==> config.mk <==
export PLATFORM = asap7
export DESIGN_NAME = pulse1_regs
export DESIGN_NICKNAME = d
export VERILOG_FILES = /design/src/rtl/gb_apu_pkg.sv /design/src/rtl/pulse1_regs.sv
export SDC_FILE = /design/constraint.sdc
export NUM_CORES = 1
export LEC_CHECK = 0
export ABC_AREA = 1
export BUFFER_PORTS_ARGS = -buffer_cell BUFx2_ASAP7_75t_R
export CAP_MARGIN = 40
export CORE_UTILIZATION = 28
export CORNER = TC
export DETAILED_ROUTE_END_ITERATION = 10
export REMOVE_ABC_BUFFERS = 1
export SLEW_MARGIN = 20
export SYNTH_ARGS = -nofsm -noshare
export SYNTH_HDL_FRONTEND = slang
export SYNTH_SLANG_ARGS = --single-unit
==> constraint.sdc <==
# times in ps, capacitances in fF
create_clock -name clk -period 280 [get_ports clk]
set_input_delay 70 -clock clk [delete_from_list [all_inputs] [get_ports clk]]
set_output_delay 70 -clock clk [all_outputs]
set_load 2 [all_outputs]
==> src/rtl/gb_apu_pkg.sv <==
// Shared APU register-block definitions: NRx offsets, read-back OR masks and
// field bit positions used by the channel register front ends.
package gb_apu_pkg;

  typedef enum logic [2:0] {
    NR10 = 3'd0,
    NR11 = 3'd1,
    NR12 = 3'd2,
    NR13 = 3'd3,
    NR14 = 3'd4
  } nrx_e;

  localparam int unsigned NRX_COUNT = 5;

  // Bits that always read back as 1 (unused or write-only)
  localparam logic [7:0] NR10_RMASK     = 8'h80;
  localparam logic [7:0] NR11_RMASK     = 8'h3F;
  localparam logic [7:0] NR12_RMASK     = 8'h00;
  localparam logic [7:0] NR13_RMASK     = 8'hFF;
  localparam logic [7:0] NR14_RMASK     = 8'hBF;
  localparam logic [7:0] UNMAPPED_RDATA = 8'hFF;

  localparam int unsigned NR10_NEGATE_BIT  = 3;
  localparam int unsigned NR12_ENV_ADD_BIT = 3;
  localparam int unsigned NR14_TRIGGER_BIT = 7;
  localparam int unsigned NR14_LEN_EN_BIT  = 6;

endpackage

==> src/rtl/pulse1_regs.sv <==
// Channel-1 pulse register file (NR10-NR14): CPU byte access, field outputs,
// and one-cycle trigger / length-load strobes toward the pulse channel.
module pulse1_regs
  import gb_apu_pkg::*;
#(
  parameter logic [7:0] BASE_ADDR = 8'h10
) (
  input  logic        clk,
  input  logic        reset,
  input  logic        apu_enable,
  input  logic [7:0]  addr,
  input  logic        wr_en,
  input  logic        rd_en,
  input  logic [7:0]  wdata,
  output logic [7:0]  rdata,
  output logic        rvalid,
  output logic [2:0]  sweep_period,
  output logic        negate,
  output logic [2:0]  shift,
  output logic [1:0]  duty_cycle,
  output logic [5:0]  length_load,
  output logic        length_write,
  output logic [3:0]  starting_volume,
  output logic        env_add,
  output logic [2:0]  period,
  output logic        dac_enable,
  output logic [10:0] freq,
  output logic        length_enable,
  output logic        trigger
);

  logic [6:0] r_nr10;
  logic [7:0] r_nr11;
  logic [7:0] r_nr12;
  logic [7:0] r_nr13;
  logic       r_nr14_len_en;
  logic [2:0] r_nr14_freq_hi;
  logic       r_trigger;
  logic       r_length_write;
  logic [7:0] r_rdata;
  logic       r_rvalid;

  logic [7:0] w_off;
  logic       w_in_range;
  nrx_e       w_reg;
  logic       w_wr_acc;
  logic       w_rd_acc;
  logic [7:0] w_read_val;

  // Offset subtraction wraps, so addresses below BASE_ADDR land out of range
  assign w_off      = addr - BASE_ADDR;
  assign w_in_range = (w_off < 8'(NRX_COUNT));
  assign w_reg      = nrx_e'(w_off[2:0]);
  assign w_wr_acc   = wr_en & apu_enable & w_in_range;
  assign w_rd_acc   = rd_en & ~wr_en;

  always_comb begin
    w_read_val = UNMAPPED_RDATA;
    if (w_in_range) begin
      case (w_reg)
        NR10:    w_read_val = {1'b0, r_nr10} | NR10_RMASK;
        NR11:    w_read_val = r_nr11 | NR11_RMASK;
        NR12:    w_read_val = r_nr12 | NR12_RMASK;
        NR13:    w_read_val = NR13_RMASK;
        NR14:    w_read_val = {1'b0, r_nr14_len_en, 6'b0} | NR14_RMASK;
        default: w_read_val = UNMAPPED_RDATA;
      endcase
    end
  end

  always_ff @(posedge clk) begin
    if (reset) begin
      r_nr10         <= '0;
      r_nr11         <= '0;
      r_nr12         <= '0;
      r_nr13         <= '0;
      r_nr14_len_en  <= 1'b0;
      r_nr14_freq_hi <= '0;
      r_trigger      <= 1'b0;
      r_length_write <= 1'b0;
      r_rdata        <= '0;
      r_rvalid       <= 1'b0;
    end else begin
      r_trigger      <= w_wr_acc && (w_reg == NR14) && wdata[NR14_TRIGGER_BIT];
      r_length_write <= w_wr_acc && (w_reg == NR11);

      if (!apu_enable) begin
        r_nr10         <= '0;
        r_nr11         <= '0;
        r_nr12         <= '0;
        r_nr13         <= '0;
        r_nr14_len_en  <= 1'b0;
        r_nr14_freq_hi <= '0;
      end else if (w_wr_acc) begin
        case (w_reg)
          NR10: r_nr10 <= wdata[6:0];
          NR11: r_nr11 <= wdata;
          NR12: r_nr12 <= wdata;
          NR13: r_nr13 <= wdata;
          NR14: begin
            r_nr14_len_en  <= wdata[NR14_LEN_EN_BIT];
            r_nr14_freq_hi <= wdata[2:0];
          end
          default: ;
        endcase
      end

      r_rvalid <= w_rd_acc;
      if (w_rd_acc) r_rdata <= w_read_val;
    end
  end

  assign rdata           = r_rdata;
  assign rvalid          = r_rvalid;
  assign sweep_period    = r_nr10[6:4];
  assign negate          = r_nr10[NR10_NEGATE_BIT];
  assign shift           = r_nr10[2:0];
  assign duty_cycle      = r_nr11[7:6];
  assign length_load     = r_nr11[5:0];
  assign length_write    = r_length_write;
  assign starting_volume = r_nr12[7:4];
  assign env_add         = r_nr12[NR12_ENV_ADD_BIT];
  assign period          = r_nr12[2:0];
  assign dac_enable      = |r_nr12[7:3];
  assign freq            = {r_nr14_freq_hi, r_nr13};
  assign length_enable   = r_nr14_len_en;
  assign trigger         = r_trigger;

endmodule

==> results.tsv, run 1 <==
metric	value	unit
drcViolationCount	0	
yosysUniqueCellTypes	21	
grtUsagem2	12.61	%
worst_pin_slew	104.5	ps
cts_max_level	2	
power_density	7902	mW/mm^2
synth.most_common_cell	INVx1	
crit_chain	INVx2, OR5x1, BUFx3	
synth_area_leaders	DFFHQNx1 (35%), NAND3x1 (17%), AOI21x1 (14%), OAI21x1 (11%), INVx1 (5.4%)	
p_leak	39.40	nW
cp_slowest_cell	DFFHQNx1	
dp_worst_setup_slack	10.40	ps
cts.sinks	46	
fin_hold_ws	37.31	ps
port_buffers	67	
synth_area	37.98	sq um
fill_cells	649	
yosysTopAreaCell	DFFHQNx1	
grt_pass1_wl	1293	um
cts_buffers	5	
period_needed	272.4	ps
vias	2642	
syn-instance-count	286	
yosys.area.top_type_share	35.32	%
start_kind	register	
drive_gt1_share	30.99	%
wl_m2	343	um
holdCritPathClass	input pin to register	
dpl_cell_area	44.79	sq um
fmax	3671	MHz
m4_usage	1.924	%
yosys-top-cells-count	INVx1 (47), DFFHQNx1 (46), AOI21x1 (44)	
synth-async-reset-ratio	0	%
slew_violations	0	
core	131.7	sq um
vdd_drop_max	2.560	mV
fin_ws	7.613	ps
grt.busiest_layer	M2	
clock-root-buffer	BUFx4	
slew_headroom	67.34	%
dpl.hpwl	639.3	um
cts.clk_slew.worst_paths	27	ps
diodes	0	
critical_path_buf_inv_count	2	
fin_worst_skew	3.102	ps
design_area	45.97	sq um
end_kind	output pin	
ant_nets	0	
drt-total-wl	828	um
viasPerCell	6.018	
start_util	28.85	%
setup_violations	0	
clk_latency	58	ps
critical_path.max_stage_delay	61	ps
first_iter_violations	59	
ys.flop_type	DFFHQNx1	
num_rows	42	
syn2layout_area_growth	21.04	%
pin_count	68	
finalHoldViolations	0	
grt_usage	5.572	%
cp_max_fo	3	
cts_buffer_depth	2	
ys_seq_area_share	35.32	%
status	finished, final reports clean	
die-area	186.2	sq um
critical_path_required	210	ps
cts_tree	built	
first_pass_iters	3	
grt_max_degree	36	
fin_setup_tns	0	ps
grt_pass1_vias	2584	
grt_setup_unrepaired	false	
worstPathArrival	202	ps
crit_type	register to output pin	
cts_hold_buf	0	
route.m3.wl	395	um
die_w	13.65	um
fin_crit_sh	97.28	%
nNetsFinal	375	
routedWlPerCell	1.886	um
cp_top_family	flip-flops	
ys_warn_count	1	
avgSynthCellArea	0.1328	sq um
synth_seq_cells	46	
gp_congestion	0.5409	
grt_util_m3	11.05	%
chipHeight	13.65	um
grt-ovfl-total	0	
wl_m4	53	um
drv_cap	0	
[layout by cell type, fill, tap and decap left out, drive strengths merged]
| master | Yosys | routed |
|---|---|---|
| DFFHQN | 46 | 46 |
| MAJ | 1 | 1 |
| NAND2 | 5 | 5 |
| BUF | 22 | 91 |
| AND4 | 1 | 1 |
| NOR3 | 1 | 1 |
| AND3 | 5 | 5 |
| NAND3 | 40 | 40 |
| AND2 | 3 | 3 |
| AO21 | 8 | 8 |
| OAI21 | 37 | 37 |
| AOI21 | 44 | 44 |
| NOR2 | 7 | 7 |
| OR5 | 1 | 1 |
| AO22 | 6 | 6 |
| INV | 59 | 59 |
[per-layer routing]
layer	share of wire (%)	vias up
M3	48	112
M7	0	-
M5	4.2	0
M4	6.4	41
M6	0	0
M2	41	1425
M1	-	1064
[logic make-up (layout without fill, tap and decap cells)]
| kind of cell | after synthesis | after routing | synth area share, % |
|---|---|---|---|
| flops | 46 | 46 | 35.32 |
| fa+ha+maj | 1 | 1 | 0.3455 |
| simple gates | 63 | 63 | 23.15 |
| compound gates | 95 | 95 | 28.79 |
| buf+inv | 81 | 150 | 12.40 |
[path summary, 6_finish.rpt]
kind | cells after the start | endpoint | from | slack, ps
max | 3 | dac_enable | r_nr12[6] | 8
min | 2 | trigger | wdata[7] | 37
max reg2reg | 5 | rdata[6] | r_nr10[6] | 130
min reg2reg | 3 | r_nr13[2] | r_nr13[2] | 64
[state kept, by name, indices dropped and copies added (netlist names)]
name and count:
r_nr11 8, rdata 8, r_nr13 8, r_nr12 8
length_write 1, r_nr14_freq_hi 3, trigger 1, rvalid 1
r_nr10 7, length_enable 1
[per-stage QoR]
step / utilization (%) / std cells / power, mW
after global routing: 34.92 / 439 / 0.3731
after floorplan: - / 264 / 0.2311
final: 34.92 / 439 / 0.3633
after global placement: 34.02 / 428 / 0.2509
after CTS: 34.71 / 436 / 0.3657
after detailed placement: 34.02 / 428 / 0.2512
[power by group]
part | switching, mW | internal (mW) | total [mW]
registers | 0.00129 | 0.196 | 0.197
clock network | 0.0634 | 0.0574 | 0.121
logic | 0.0309 | 0.0146 | 0.0455
total | 0.0956 | 0.268 | 0.363
[layout make-up]
| class | instances | area [sq um] | share of cell area (%) |
|---|---|---|---|
| Clock buffer | 8 | 0.9040 | 1.966 |
| Tap cell | 84 | 2.449 | 5.328 |
| Inverter | 59 | 2.756 | 5.994 |
| Sequential cell | 46 | 13.41 | 29.18 |
| Multi-Input combinational cell | 159 | 19.86 | 43.20 |
| Timing Repair Buffer | 83 | 6.590 | 14.34 |
[what timing repair did]
action,CTS,global route
setup buffers,0,3
resized for setup,0,1
setup endpoints to repair,0,1
No activity file was read; power rests on OpenSTA's default activity.
==> run 2: changes to the inputs <==
--- a/config.mk
+++ b/config.mk
@@ -6,11 +6,11 @@
 export NUM_CORES = 1
 export LEC_CHECK = 0
 export ABC_AREA = 1
-export BUFFER_PORTS_ARGS = -buffer_cell BUFx2_ASAP7_75t_R
 export CAP_MARGIN = 40
 export CORE_UTILIZATION = 28
 export CORNER = TC
 export DETAILED_ROUTE_END_ITERATION = 10
+export DONT_BUFFER_PORTS = 1
 export REMOVE_ABC_BUFFERS = 1
 export SLEW_MARGIN = 20
 export SYNTH_ARGS = -nofsm -noshare
==> run 2 against run 1 <==
- clock power down 18%
- final cell count fell by 17%
- register-to-register slack worse by 7 ps
- global-route usage decreased by 0.12 points
- sequential power hardly changed
- first-iteration DRC count is 37% lower
- worst hold slack lost 32 ps
- total power shrank 9.6%
- die area is the same
- largest cell class unchanged
==> results.tsv, run 2 (synthesis gave the netlist of run 1 again) <==
metric	value	unit	change
cts_buffer_depth	2		unchanged
r2r_cells	5		unchanged
holdCritPathClass	input pin to register		unchanged
route.m3.wl	358	um	was 395 um
final_common_cell	INVx1		was BUFx2
clk_latency	58	ps	about the same
wl_m2	308	um	was 343 um
drcViolationCount	0		unchanged
first_iter_violations	37		was 59
final_util	30.72	%	was 34.92%
port_buffers	0		was 67
r2r_slack	123	ps	was 130 ps
fin_ws	10.10	ps	was 7.613 ps
cts.sinks	46		unchanged
cts_hold_buf	0		unchanged
period_needed	269.9	ps	was 272.4 ps
min_from	reset		was wdata[7]
fin_hold_ws	5.324	ps	was 37.31 ps
r2r-end	rdata[6]		unchanged
slew_headroom	65.69	%	was 67.34%
ctsResizeCount	0		unchanged
first_pass_iters	4		was 3
viasPerCell	6.344		was 6.018
core	131.7	sq um	unchanged
drv_cap	0		unchanged
grt_setup_unrepaired	false		unchanged
nNetsFinal	303		was 375
start_kind	register		unchanged
pin_count	68		unchanged
die_w	13.65	um	unchanged
start_util	28.85	%	unchanged
status	finished, final reports clean		unchanged
fill_cells	614		was 649
dpl.hpwl	634	um	was 639.3 um
grt_max_degree	22		was 36
cts_buffers	5		unchanged
ff_latch_area	13.41	sq um	unchanged
drive_gt1_share	13.12	%	was 30.99%
critical_path_required	210	ps	about the same
routedWlPerCell	2.213	um	was 1.886 um
cts_tree	built		unchanged
syn2layout_area_growth	6.487	%	was 21.04%
grt_pass1_vias	2188		was 2,584
hold_path_depth	1		was 2
worst_pin_slew	109.8	ps	was 104.5 ps
layout_common_cells	INVx1 (47), DFFHQNx1 (46), AOI21x1 (44)		was BUFx2 (67), INVx1 (47), DFFHQNx1 (46)
finalHoldViolations	0		unchanged
multi_input_area	19.86	sq um	unchanged
dp_worst_setup_slack	24.52	ps	was 10.40 ps
end_kind	output pin		unchanged
vias	2322		was 2,642
cp_max_fo	3		unchanged
diodes	0		unchanged
worstPathArrival	200	ps	was 202 ps
slew_violations	0		unchanged
grt_usage	5.449	%	was 5.572%
clock-root-buffer	BUFx4		unchanged
chipHeight	13.65	um	unchanged
rr_startpoint	r_nr10[6]		unchanged
setup_violations	0		unchanged
vdd_drop_max	2.170	mV	was 2.560 mV
drt-total-wl	810	um	was 828 um
fin_worst_skew	3.419	ps	was 3.102 ps
grt_pass1_wl	1214	um	was 1293 um
p_leak	30.84	nW	was 39.40 nW
gp_congestion	0.5296		was 0.5409
cts_setup_buffers	0		unchanged
wl_m4	93	um	was 53 um
cts_max_level	2		unchanged
crit_type	register to output pin		unchanged
power_density	8115	mW/mm^2	was 7902 mW/mm^2
fin_crit_sh	96.39	%	was 97.28%
die-area	186.2	sq um	unchanged
ant_nets	0		unchanged
cts.clk_slew.worst_paths	24	ps	was 27 ps
grt-ovfl-total	0		unchanged
num_rows	42		unchanged
whs_endpoint	rvalid		was trigger
fmax	3705	MHz	was 3671 MHz
==> run 2: changes by cell type in the layout (fill, tap and decap cells not counted), sizes merged <==
cell  previous run  this run
BUF             91        18
==> run 2: per-stage QoR <==
step | setup TNS, ps | power, mW | cells | area, sq um
2_1_floorplan | -306.9 | 0.2311 | 264 | 36.03
3_3_place_gp | 0 | 0.2372 | 359 | 39.79
3_5_place_dp | 0 | 0.2373 | 359 | 39.79
4_1_cts | 0 | 0.3305 | 366 | 40.44
5_1_grt | 0 | 0.3376 | 366 | 40.44
6_report | 0 | 0.3282 | 366 | 40.44
==> run 2: area by class of cell <==
cell class                      instances  share of cell area (%)
Multi-Input combinational cell        159                   49.10
Sequential cell                        46                   33.17
Clock buffer                            7                   1.622
Tap cell                               84                   6.056
Inverter                               59                   6.813
Timing Repair Buffer                   11                   3.244
==> run 2: per-layer routing <==
layer / part of all wire (%) / up-vias / global-route usage, %
M1: - / 920 / -
M2: 38 / 1210 / 11.34
M3: 44 / 142 / 10.21
M4: 11 / 50 / 3.368
M5: 6.2 / 0 / 1.874
M6: 0 / 0 / 0
M7: 0 / - / 0
==> run 2: worst max-delay path, cell delays in order (launching register included) <==
cell	delay, ps
DFFHQNx1	64
INVx2	21
OR5x1	58
==> run 2: power breakdown <==
part / internal (mW) / switching (mW)
sequential: 0.196 / 0.00127
combinational: 0.00896 / 0.0226
clock: 0.0396 / 0.0600
==> run 2: worst max-delay path by stage <==
stage | from | endpoint | slack [ps] | cells after the start
6_report | r_nr12[6] | dac_enable | 10 | 2
5_1_grt | r_nr12[6] | dac_enable | 3 | 2
4_1_cts | r_nr12[6] | dac_enable | 9 | 2
3_5_place_dp | addr[0] | r_nr13[1] | 25 | 7
3_3_place_gp | addr[0] | r_nr11[4] | 27 | 7
2_1_floorplan | reset | length_enable | -8 | 3
==> run 3: changes to the inputs <==
==> constraint.sdc (replaced) <==
# times in ps, capacitances in fF
create_clock -name clk -period 290 [get_ports clk]
set_input_delay 72.5 -clock clk [delete_from_list [all_inputs] [get_ports clk]]
set_output_delay 72.5 -clock clk [all_outputs]
set_load 2 [all_outputs]
==> run 3 against run 2 <==
- critical path type unchanged
- sequential share of layout area rose by 0.14 points
- largest cell class unchanged
- critical path depth did not move
- clock skew fell by 1.1 ps
- cell area fell by 0.43%
- non-clock buffer count fell by 3
- clock-buffer cell count rose by 1
- sequential cell count did not move
==> results.tsv, run 3 (synthesis gave the netlist of run 1 again) <==
metric	value	unit	change
status	finished, final reports clean		unchanged
end_kind	output pin		unchanged
ant_nets	0		unchanged
start_kind	register		unchanged
clock-root-buffer	BUFx4		unchanged
critPathLaunch	r_nr12[6]		unchanged
first_iter_violations	21		was 37
power_density	8260	mW/mm^2	was 8115 mW/mm^2
cts_hold_buf	0		unchanged
die-area	186.2	sq um	unchanged
grt_pass1_vias	2170		was 2,188
cts.sinks	46		unchanged
clk_latency	57	ps	was 58 ps
drv_cap	0		unchanged
gp_congestion	0.5333		was 0.5296
port_buffers	0		unchanged
fin_ws	16.90	ps	was 10.10 ps
route.m3.wl	357	um	was 358 um
dpl.hpwl	615.2	um	was 634 um
cts_buffers	5		unchanged
routedWlPerCell	2.228	um	was 2.213 um
cts_max_level	2		unchanged
grt_setup_unrepaired	false		unchanged
cp_max_fo	3		unchanged
crit_type	register to output pin		unchanged
cts_tree	built		unchanged
critical_path_required	218	ps	was 210 ps
fill_cells	626		was 614
worst_pin_slew	108.8	ps	was 109.8 ps
dp_worst_setup_slack	29.85	ps	was 24.52 ps
drcViolationCount	0		unchanged
fin_worst_skew	2.318	ps	was 3.419 ps
core	131.7	sq um	unchanged
first_pass_iters	2		was 4
start_util	28.85	%	unchanged
ff_latch_area	13.41	sq um	unchanged
slew_violations	0		unchanged
drt-total-wl	811	um	was 810 um
r2r-end	rdata[6]		unchanged
holdCritPathClass	input pin to register		unchanged
cts_setup_buffers	0		unchanged
grt-ovfl-total	0		unchanged
r2r_slack	134	ps	was 123 ps
dpl_cell_area	39.41	sq um	was 39.79 sq um
power	332.6	uW	was 328.2 uW
ctsResizeCount	0		unchanged
vias	2349		was 2,322
cts.clk_slew.worst_paths	27	ps	was 24 ps
design_area	40.27	sq um	was 40.44 sq um
drive_gt1_share	12.50	%	was 13.12%
final_util	30.59	%	was 30.72%
r2r_cells	5		unchanged
period_needed	273.1	ps	
worstPathArrival	201	ps	was 200 ps
slew_headroom	66.01	%	was 65.69%
grt_usage	5.392	%	was 5.449%
viasPerCell	6.453		was 6.344
wl_m2	292	um	was 308 um
vdd_drop_max	1.781	mV	was 2.170 mV
die_w	13.65	um	unchanged
fin_setup_tns	0	ps	unchanged
diodes	0		unchanged
nNetsFinal	300		was 303
hold_path_depth	1		unchanged
grt_pass1_wl	1214	um	unchanged
rr_startpoint	r_nr10[6]		unchanged
layout_common_cells	INVx1 (47), DFFHQNx1 (46), AOI21x1 (44)		unchanged
cts_buffer_depth	2		unchanged
final_common_cell	INVx1		unchanged
whs_endpoint	rvalid		unchanged
grt_max_degree	38		was 22
syn2layout_area_growth	6.027	%	was 6.487%
setup_violations	0		unchanged
wl_m4	102	um	was 93 um
p_leak	30.29	nW	was 30.84 nW
min_from	reset		unchanged
num_rows	42		unchanged
fin_crit_sh	94.17	%	
fmax	3662	MHz	
chipHeight	13.65	um	unchanged
pin_count	68		unchanged
finalHoldViolations	0		unchanged
multi_input_area	19.86	sq um	unchanged
==> run 3: layer usage <==
metal,share of wire (%),up-vias,GRT usage (%)
M6,0,0,0
M1,-,914,-
M4,13,59,3.236
M3,44,160,9.887
M5,7.3,0,2.102
M7,0,-,0
M2,36,1216,11.35
==> run 3: through the flow <==
| stage | cells | hold slack (ps) |
|---|---|---|
| floorplan | 264 | 64.31 |
| global placement | 356 | 66.09 |
| detailed placement | 356 | 66.18 |
| finish | 364 | 7.049 |
| global route | 364 | 3.480 |
| CTS | 364 | 6.630 |
==> run 3: worst max-delay path by stage <==
stage / to / slack [ps] / cells after the start
final: dac_enable / 17 / 2
after global routing: dac_enable / 8 / 2
after CTS: dac_enable / 15 / 2
after detailed placement: r_nr13[1] / 30 / 7
after global placement: r_nr11[4] / 33 / 7
after floorplan: length_enable / -1 / 3
==> run 3: critical path, stage by stage (launching register included) <==
cell and delay [ps]:
DFFHQNx1 65, INVx2 20, OR5x1 57
==> run 3: area by class of cell <==
class                           count  share of cell area (%)
Sequential cell                    46                   33.31
Tap cell                           84                   6.083
Inverter                           59                   6.843
Multi-Input combinational cell    159                   49.31
Timing Repair Buffer                8                   2.317
Clock buffer                        8                   2.136
==> run 3: report_power, final <==
group | internal [mW] | switching, mW | total, mW | leakage (nW)
combinational | 0.00795 | 0.0215 | 0.0295 | 19.2
clock | 0.0502 | 0.0628 | 0.113 | 1.01
sequential | 0.189 | 0.00120 | 0.190 | 10.1
